`config.mk`:
```
export PLATFORM = ihp-sg13g2
export DESIGN_NAME = channel_accumulator_flat
export DESIGN_NICKNAME = d
export VERILOG_FILES = /design/src/rtl/channel_accumulator_if.sv /design/src/rtl/channel_accumulator.sv /design/src/flat_wrapper.sv
export SDC_FILE = /design/constraint.sdc
export NUM_CORES = 1
export LEC_CHECK = 0
export BUFFER_PORTS_ARGS = -buffer_cell sg13g2_buf_2
export CORE_AREA = 18 18 142 207
export CTS_BUF_LIST = sg13g2_buf_4 sg13g2_buf_8
export DETAILED_ROUTE_END_ITERATION = 6
export DIE_AREA = 0 0 160 225
export PLACE_DENSITY = 0.93
export SLEW_MARGIN = 20
export SYNTH_ARGS = -nofsm -noshare
export SYNTH_HDL_FRONTEND = slang
export SYNTH_SLANG_ARGS = --single-unit
export TNS_END_PERCENT = 5
```
`constraint.sdc`:
```
create_clock -name i_clk -period 6.52 [get_ports i_clk]
set_input_delay 1.304 -clock i_clk [delete_from_list [all_inputs] [get_ports i_clk]]
set_output_delay 1.304 -clock i_clk [all_outputs]
set_load 0.02 [all_outputs]
```
`src/rtl/channel_accumulator_if.sv`:
```
// ----------------------------------------------------------------------------
// channel_accumulator_if
// Bundles the selector-facing and result-facing signals of the channel
// accumulator.
//   i_start    : one-cycle request, upstream per-channel data valid and stable
//   o_ch_sel   : channel index driven to the selector
//   i_sel_data : selector output, lane p at [p*WIDTH +: WIDTH]
//   o_busy     : high while channels are being accumulated
//   o_valid    : o_data holds a completed sum
//   i_ready    : downstream accepts o_data
//   o_data     : summed lanes, lane p at [p*ACC_WIDTH +: ACC_WIDTH]
// master = upstream/downstream environment, slave = the accumulator.
// ----------------------------------------------------------------------------
interface channel_accumulator_if #(
   parameter int WIDTH     = 30,
   parameter int IN_CH     = 3,
   parameter int PE_NUM    = 2,
   parameter int ACC_WIDTH = 32
);
   localparam int SEL_W = $clog2(IN_CH) + 1;

   logic                        i_start;
   logic [SEL_W-1:0]            o_ch_sel;
   logic [WIDTH*PE_NUM-1:0]     i_sel_data;
   logic                        o_busy;
   logic                        o_valid;
   logic                        i_ready;
   logic [ACC_WIDTH*PE_NUM-1:0] o_data;

   modport master (
      output i_start, i_sel_data, i_ready,
      input  o_ch_sel, o_busy, o_valid, o_data
   );

   modport slave (
      input  i_start, i_sel_data, i_ready,
      output o_ch_sel, o_busy, o_valid, o_data
   );
endinterface

```
`src/rtl/channel_accumulator.sv`:
```
// ----------------------------------------------------------------------------
// channel_accumulator
// Walks the channel selector through all IN_CH input channels, summing the
// selected per-PE partial results into one signed accumulator per PE, then
// presents the PE_NUM sums with a valid/ready handshake.
// Ports:
//   i_clk   : system clock, rising edge
//   i_rst_n : asynchronous active-low reset
//   bus     : channel_accumulator_if.slave (start, selector index/data,
//             busy, valid/ready result)
// ----------------------------------------------------------------------------
module channel_accumulator #(
   parameter int WIDTH     = 30,
   parameter int IN_CH     = 3,
   parameter int PE_NUM    = 2,
   parameter int ACC_WIDTH = 32
) (
   input  logic                  i_clk,
   input  logic                  i_rst_n,
   channel_accumulator_if.slave  bus
);
   localparam int               SEL_W   = $clog2(IN_CH) + 1;
   localparam logic [SEL_W-1:0] LAST_CH = SEL_W'(IN_CH - 1);

   typedef enum logic [1:0] {
      ST_IDLE  = 2'd0,
      ST_ACCUM = 2'd1,
      ST_DONE  = 2'd2
   } state_t;

   state_t                             state_r;
   state_t                             next_state_s;
   logic [SEL_W-1:0]                   ch_cnt_r;
   logic [PE_NUM-1:0][ACC_WIDTH-1:0]   acc_r;
   logic [PE_NUM-1:0][ACC_WIDTH-1:0]   acc_next_s;
   logic                               busy_s;
   logic                               valid_s;

   // Signed widening of one PE lane to accumulator width (truncates if narrower)
   function automatic logic [ACC_WIDTH-1:0] sign_extend(input logic [WIDTH-1:0] v);
      return ACC_WIDTH'($signed(v));
   endfunction

   // State register
   always_ff @(posedge i_clk or negedge i_rst_n) begin
      if (!i_rst_n) begin
         state_r <= ST_IDLE;
      end else begin
         state_r <= next_state_s;
      end
   end

   // Next-state logic
   always_comb begin
      next_state_s = state_r;
      case (state_r)
         ST_IDLE: begin
            if (bus.i_start) begin
               next_state_s = ST_ACCUM;
            end else begin
               next_state_s = ST_IDLE;
            end
         end
         ST_ACCUM: begin
            // i_start is deliberately ignored while accumulating
            if (ch_cnt_r == LAST_CH) begin
               next_state_s = ST_DONE;
            end else begin
               next_state_s = ST_ACCUM;
            end
         end
         ST_DONE: begin
            if (bus.i_ready) begin
               // a start in the accepting cycle chains the next sum directly
               if (bus.i_start) begin
                  next_state_s = ST_ACCUM;
               end else begin
                  next_state_s = ST_IDLE;
               end
            end else begin
               next_state_s = ST_DONE;
            end
         end
         default: begin
            next_state_s = ST_IDLE;
         end
      endcase
   end

   // Output decode, taken straight from the state register
   always_comb begin
      busy_s  = 1'b0;
      valid_s = 1'b0;
      case (state_r)
         ST_IDLE: begin
            busy_s  = 1'b0;
            valid_s = 1'b0;
         end
         ST_ACCUM: begin
            busy_s  = 1'b1;
            valid_s = 1'b0;
         end
         ST_DONE: begin
            busy_s  = 1'b0;
            valid_s = 1'b1;
         end
         default: begin
            busy_s  = 1'b0;
            valid_s = 1'b0;
         end
      endcase
   end

   // Per-lane adder; channel 0 restarts the sum so no earlier result leaks in
   always_comb begin
      acc_next_s = '0;
      for (int p = 0; p < PE_NUM; p++) begin
         if (ch_cnt_r == '0) begin
            acc_next_s[p] = sign_extend(bus.i_sel_data[p*WIDTH +: WIDTH]);
         end else begin
            acc_next_s[p] = acc_r[p] + sign_extend(bus.i_sel_data[p*WIDTH +: WIDTH]);
         end
      end
   end

   // Accumulators and channel counter; both only move during ACCUM
   always_ff @(posedge i_clk or negedge i_rst_n) begin
      if (!i_rst_n) begin
         acc_r    <= '0;
         ch_cnt_r <= '0;
      end else if (state_r == ST_ACCUM) begin
         acc_r <= acc_next_s;
         if (ch_cnt_r == LAST_CH) begin
            ch_cnt_r <= '0;
         end else begin
            ch_cnt_r <= ch_cnt_r + SEL_W'(1);
         end
      end
   end

   assign bus.o_ch_sel = ch_cnt_r;
   assign bus.o_data   = acc_r;
   assign bus.o_busy   = busy_s;
   assign bus.o_valid  = valid_s;

endmodule

```
`src/flat_wrapper.sv`:
```
// flat-port wrapper written by rule: the top's interface ports become plain ports
module channel_accumulator_flat 
#(
   parameter int WIDTH     = 30,
   parameter int IN_CH     = 3,
   parameter int PE_NUM    = 2,
   parameter int ACC_WIDTH = 32
)
  (i_clk, i_rst_n, bus_i_start, bus_i_sel_data, bus_i_ready, bus_o_ch_sel, bus_o_busy, bus_o_valid, bus_o_data);
  channel_accumulator_if #(.WIDTH(WIDTH), .IN_CH(IN_CH), .PE_NUM(PE_NUM), .ACC_WIDTH(ACC_WIDTH)) bus_i ();
  input  logic i_clk;
  input  logic i_rst_n;
  input wire logic [$bits(bus_i.i_start)-1:0] bus_i_start;
  input wire logic [$bits(bus_i.i_sel_data)-1:0] bus_i_sel_data;
  input wire logic [$bits(bus_i.i_ready)-1:0] bus_i_ready;
  output wire logic [$bits(bus_i.o_ch_sel)-1:0] bus_o_ch_sel;
  output wire logic [$bits(bus_i.o_busy)-1:0] bus_o_busy;
  output wire logic [$bits(bus_i.o_valid)-1:0] bus_o_valid;
  output wire logic [$bits(bus_i.o_data)-1:0] bus_o_data;
  assign bus_i.i_start = bus_i_start;
  assign bus_i.i_sel_data = bus_i_sel_data;
  assign bus_i.i_ready = bus_i_ready;
  assign bus_o_ch_sel = bus_i.o_ch_sel;
  assign bus_o_busy = bus_i.o_busy;
  assign bus_o_valid = bus_i.o_valid;
  assign bus_o_data = bus_i.o_data;
  channel_accumulator #(.WIDTH(WIDTH), .IN_CH(IN_CH), .PE_NUM(PE_NUM), .ACC_WIDTH(ACC_WIDTH)) u_core (.i_clk(i_clk), .i_rst_n(i_rst_n), .bus(bus_i));
endmodule
```
==> flow_summary.toml, run 1 <==
[outcome]
status = "finished, violations left"
violations = "fanout limit"

[clock_tree]
root_buffer = "buf_8"
tritoncts = "done"
cts-htree-levels = 4
numCtsBuffers = 17
cts_setup_buffers = 0
clkTransAtPathRegs_ns = 0.03
cts_hold_buffers = 0
clockBufferDepth = 2
cts_resized = 0
clock_latency_ns = 0.23
cts_num_sinks = 69

[synth]
avgSynthCellArea_um2 = 11.59
yosysSeqAreaShare_pct = 24.44
ys_ff_latch = 69
syn_nets = 1257
yosysWarningCount = 1
ys_types = 36
netlist_instances = 1193
netlist_area_um2 = 13830
dominantRegCellSynth = "dfrbpq_1"

[floorplanning]
taps = 0
core_area_um2 = 22850
die_x_um = 160
die_h_um = 225
dieArea_um2 = 36000
placementRows = 49
ios = 133
start_util_pct = 60.53

[worst_setup_path]
cp.required_ns = 6.61
critPathMaxFanout = 7
worstRegToRegCells = 12
crit_arrival_ns = 3.42
ff2ff_setup_slack_ns = 4.06
crit_type = "in2reg"
cp-end-kind = "flop"
rr_startpoint = "u_core.bus.o_data[32]"
rr_endpoint = "u_core.bus.o_data[56]"
critical_path.startpoint_type = "primary input"

[grt]
grt_first_pass_wirelength_um = 48510
grt_use_total_pct = 11.24
grt_overflow_total = 0
grt_start_max_net_pins = 17
antenna_found_initial = 0
grt_pass1_vias = 7783

[power]
clock_power_share_pct = 9.3
combPwrFrac_pct = 60.0
p_seq_share_pct = 30.7
internal_power_mw = 1.938
leakagePower_nw = 558.9
peakVddDrop_mv = 3.390
p_switching_mw = 1.571
power-per-cell-area_nw_per_um2 = 233.3
total_power_mw = 3.510
sw_frac_of_total_pct = 44.77

[timing]
relSlewSlack_pct = 80.31
finalSetupViolations = 0
period_minus_slack_ns = 3.333
timing.final.crit_share_pct = 51.11
hold_violations = 0
drv_slew = 0
drv_fanout = 1
fin_tns_setup_ns = 0
tightest_slew_ns = 0.4937
fmax_mhz = 300.1
rsz0062_at_grt = "false"
finClkSkew_ns = 0.007442
holdWs_ns = 0.3033

[finish]
area_growth_pct = 8.790
antenna_cells = 0
regArea_um2 = 3380
fillCellCount = 1257
multi_input_area_um2 = 8929
fin_nets = 1361
drive_gt1_share_pct = 12.56
final_util_pct = 65.85

[place]
portBuffers = 132
hpwl_um = 24640
place.gp.congestion = 0.5157

[routing]
totalWireLength_um = 30510
dr_wl_metal4_um = 2490
viasPerCell = 6.675
metal3_length_um = 11980
wl_metal2_um = 16030
wire_per_inst_um = 23.36
drc = 0
via_count = 8718
firstDrtPassIters = 5
drtIter0Drc = 625
final_antenna_net_count = 0

[min_path]
hp-class = "reg2reg"
min_from = "u_core.bus.o_ch_sel[0]"
min_to = "u_core.bus.o_ch_sel[1]"
hold_path_depth = 2

[job]
cap_violations = 0
cells in the final DEF (no fill, tap or decap), types with 13 or more instances in the layout:
master      n
buf_2     132
o21ai_1   134
and2_1     45
nor2_1    123
nand4_1    15
nor3_1     73
or2_1      18
a21oi_1   104
nand3b_1   16
a22oi_1    21
inv_1      89
a21o_1     39
mux2_1     24
xnor2_1    13
nand2b_1   27
nand3_1    50
a221oi_1   47
dfrbpq_1   69
buf_8      17
buf_1      90
nor4_1     17
nand2_1    90
power groups by stage:
stage               sequential (mW)  combinational, mW  clock, mW
floorplan                      1.09               1.57          0
global placement               1.08               2.01          0
detailed placement             1.08               2.08          0
CTS                            1.08               2.09      0.331
global route                   1.11               2.33      0.350
finish                         1.08               2.10      0.326
worst max-delay path, stage by stage:
cell and delay, ns:
buf_2 0.07, a21o_1 0.12, a21oi_2 0.10, a221oi_1 0.25, nor3_2 0.14, a21o_2 0.19
a221oi_1 0.42, o21ai_1 0.23, nand3_1 0.15, a21oi_2 0.11, nor4_1 0.12, o21ai_1 0.10
a221oi_1 0.12
cell families (layout without fill, tap and decap cells):
group | Yosys count | after routing | share of synthesized area (%)
buf+inv | 215 | 328 | 11.00
flops | 69 | 69 | 24.44
simple gates | 513 | 513 | 32.80
xor+xnor | 19 | 19 | 1.994
compound gates | 353 | 353 | 26.62
mux | 24 | 24 | 3.149
through the flow:
step           cells  area [µm²]  setup WS (ns)
2_1_floorplan   1193       13830          3.451
6_report        1306       15050          3.187
3_5_place_dp    1278       14580          3.011
3_3_place_gp    1278       14580          3.071
5_1_grt         1306       15050          3.059
4_1_cts         1306       15050          3.262
layer usage:
metal	track usage, %	share of wire (%)
Metal3	15.25	39
Metal2	31.31	53
Metal4	0.3498	8.2
Metal5	0	0.026
synth_stat cells (all sizes together) (5+ instances only):
library cell  instances  area [µm²]
a21o                 40       509.8
mux2                 24       435.5
xor2                  6       87.09
nor3                 75       694.9
or3                   5       63.50
nand2                91       664.1
nor4                 19       228.6
xnor2                13       188.7
nand2b               27       244.9
and2                 45       408.2
and4                  7       101.6
buf                 137        1096
and3                 10       127.0
or2                  18       163.3
a21oi               111        1045
nand3b               16       203.2
nor2b                 9       81.65
nand3                50       453.6
a221oi               47       682.2
nor2                123       892.7
nand4                15       163.3
a22oi                21       227.8
dfrbpq               69        3380
o21ai               134        1216
inv                  78       424.6
worst max path at each step:
stage,cells after the start,endpoint,from,slack [ns]
CTS,13,u_core.bus.o_data[56],bus_i_sel_data[30],3.26
global placement,13,u_core.bus.o_data[56],bus_i_sel_data[30],3.07
detailed placement,13,u_core.bus.o_data[56],bus_i_sel_data[30],3.01
global route,13,u_core.bus.o_data[56],bus_i_sel_data[30],3.06
finish,13,u_core.bus.o_data[56],bus_i_sel_data[30],3.19
floorplan,16,u_core.bus.o_data[31],bus_i_sel_data[21],3.45
final cells by class:
type / instances / share of cell area (%)
multi-input combinational: 909 / 59.35
sequential: 69 / 22.47
timing repair buffer: 222 / 12.30
inverter: 78 / 2.822
clock buffer: 17 / 2.665
clock inverter: 11 / 0.3980
flip-flops by register name, summed over array words and instances, names as in the netlist:
register,flops
u_core.state_r,2
u_core.bus.o_ch_sel,3
u_core.bus.o_data,64
No activity file was read; power rests on OpenSTA's default activity.
==> inputs of run 2 (changes only) <==
ABC_AREA = 1   (was default)
CORE_AREA = 18 18 129 187   (was 18 18 142 207)
DIE_AREA = 0 0 147 205   (was 0 0 160 225)
PLACE_DENSITY = 0.92   (was 0.93)
clock period = 3.5 ns   (was 6.52 ns; I/O delays follow)
==> run 2 against run 1 <==
Against the previous run: largest power group unchanged; synthesized cell count shrank 23%; combinational power grew 40%; critical endpoint is now u_core.bus.o_data[59]; the flow still finishes with violations (fanout limit); power grew 56%; via count shrank 27%; sequential power grew 78%; synthesized area shrank 24%; cell count shrank 16%.
==> flow_summary.toml, run 2 <==
[synth]
dominantRegCellSynth = "dfrbpq_1"
netlist_area_um2 = 10460
avgSynthCellArea_um2 = 11.32
synth_most_common_cell = "nand2_1"
syn_nets = 988
yosys-top-cells-count = "225 x nand2_1, 135 x inv_1, 91 x nor2_1, 77 x o21ai_1, 71 x a21oi_1"
yosysTopAreaCell = "dfrbpq_1"
yosysTopAreaCellShare_pct = 32.32
yosysWarningCount = 1
netlist_instances = 924
ys_ff_latch = 69
synth_area_leaders = "dfrbpq_1 32%, nand2_1 16%, inv_1 7.0%"
yosysSeqAreaShare_pct = 32.32
ys_types = 26

[finish]
antenna_cells = 0
fin_cells = 1100
largest_reg_flops = 64
final_util_pct = 66.61
final_cell_area_um2 = 12230
fin_nets = 1155
final_cell_mix = "225 x nand2_1, 146 x inv_1, 132 x buf_2"
final_common_cell = "nand2_1"
area_growth_pct = 16.95
drive_gt1_share_pct = 19.64

[power]
total_power_mw = 5.464
p_switching_mw = 2.300
combPwrFrac_pct = 53.8
internal_power_mw = 3.164
power-per-cell-area_nw_per_um2 = 446.8
leakagePower_nw = 447.9
peakVddDrop_mv = 17.37
p_seq_share_pct = 35.1
clock_power_share_pct = 11.1
sw_frac_of_total_pct = 42.09

[timing]
fin_tns_setup_ns = 0
period_minus_slack_ns = 3.021
relSlewSlack_pct = 84.76
fmax_mhz = 331.0
hold_violations = 0
finalSetupViolations = 0
timing.final.crit_share_pct = 86.31
holdWs_ns = 0.3076
rsz0062_at_grt = "false"
finClkSkew_ns = 0.006595
fin_ws_ns = 0.4793
drv_fanout = 1
tightest_slew_ns = 0.3821
drv_slew = 0

[floorplanning]
taps = 0
dieArea_um2 = 30140
start_util_pct = 56.96
die_x_um = 147
ios = 133
placementRows = 44
die_h_um = 205
core_area_um2 = 18360

[worst_setup_path]
ff2ff_setup_slack_ns = 0.78
path_buf_inv = 1
crit_arrival_ns = 3.14
critPathMaxFanout = 3
crit_family = "simple AND/OR/NAND/NOR gates"
crit_type = "in2reg"
rr_startpoint = "u_core.bus.o_data[32]"
crit_path_frequent_cell = "nand2_2"
critical_path.startpoint_type = "primary input"
slowest_delay_ns = 0.16
slowest_stage = "o21ai_1"
cp.required_ns = 3.62
rr_endpoint = "u_core.bus.o_data[59]"
cp-end-kind = "flop"
worstRegToRegCells = 32

[clock_tree]
root_buffer = "buf_8"
cts-htree-levels = 4
clockBufferDepth = 2
clkTransAtPathRegs_ns = 0.03
cts_hold_buffers = 0
cts_num_sinks = 69
clock_latency_ns = 0.23
numCtsBuffers = 17
tritoncts = "done"
cts_resized = 0
cts_setup_buffers = 0

[place]
portBuffers = 132
place_inst = 1072
placed_area_um2 = 11770
place.gp.congestion = 0.5263
hpwl_um = 18610
dp_slack_ns = 0.3067

[grt]
grt_first_pass_wirelength_um = 36840
grt_pass1_vias = 6050
grt_overflow_total = 0
grt_use_total_pct = 10.58
grt_start_max_net_pins = 17
grtUsagemetal3_pct = 14.91
antenna_found_initial = 0
grt_util_metal2_pct = 28.98
grt_use_metal4_pct = 0.1375
busiest_layer = "Metal2"

[routing]
wire_per_inst_um = 20.83
firstDrtPassIters = 4
drtIter0Drc = 437
totalWireLength_um = 22910
viasPerCell = 5.787
drc = 0
via_count = 6366
final_antenna_net_count = 0

[min_path]
min_to = "u_core.bus.o_ch_sel[2]"
hp-class = "reg2reg"
hold_path_depth = 1
min_from = "u_core.bus.o_ch_sel[2]"

[job]
cap_violations = 0

[outcome]
status = "finished, violations left"
violations = "fanout limit"
==> run 2: per-layer routing <==
layer / routed length (µm) / vias up
Metal1: - / 3320
Metal2: 12200 / 2810
Metal3: 9320 / 236
Metal4: 1387 / 0
Metal5: 0 / -
==> run 2: area by class of cell <==
| class | count | area (µm²) |
|---|---|---|
| clock buffers | 17 | 401.0 |
| clock inverters | 11 | 59.88 |
| fillers | 1003 | 6131 |
| inverters | 136 | 742.1 |
| multi-input cells | 691 | 6131 |
| flip-flops and latches | 69 | 3380 |
| repair buffers | 176 | 1517 |
==> run 2: power groups by stage <==
stage / Clock (mW) / Sequential [mW] / Combinational (mW)
2_1_floorplan: 0 / 2.09 / 1.89
3_3_place_gp: 0 / 1.91 / 2.85
3_5_place_dp: 0 / 1.92 / 2.93
4_1_cts: 0.613 / 1.92 / 2.95
5_1_grt: 0.652 / 1.96 / 3.28
6_report: 0.606 / 1.92 / 2.94
==> run 2: how the worst max path moves through the flow <==
stage                                   from                    end  slack, ns  depth (start not counted)
final                     bus_i_sel_data[30]  u_core.bus.o_data[59]       0.48                         33
after global routing       bus_i_sel_data[0]  u_core.bus.o_data[30]       0.21                         37
after CTS                 bus_i_sel_data[30]  u_core.bus.o_data[59]       0.53                         33
after detailed placement  bus_i_sel_data[30]  u_core.bus.o_data[59]       0.31                         33
after global placement     bus_i_sel_data[0]  u_core.bus.o_data[27]       0.38                         32
after floorplan           bus_i_sel_data[30]  u_core.bus.o_data[59]       0.64                         32
==> run 2: logic make-up (layout without fill, tap and decap cells) <==
family | Yosys count | count (layout) | share of synthesized area [%]
xor+xnor | 37 | 37 | 5.136
buf+inv | 164 | 340 | 9.057
compound gates | 184 | 184 | 16.79
flops | 69 | 69 | 32.32
simple gates | 470 | 470 | 36.70
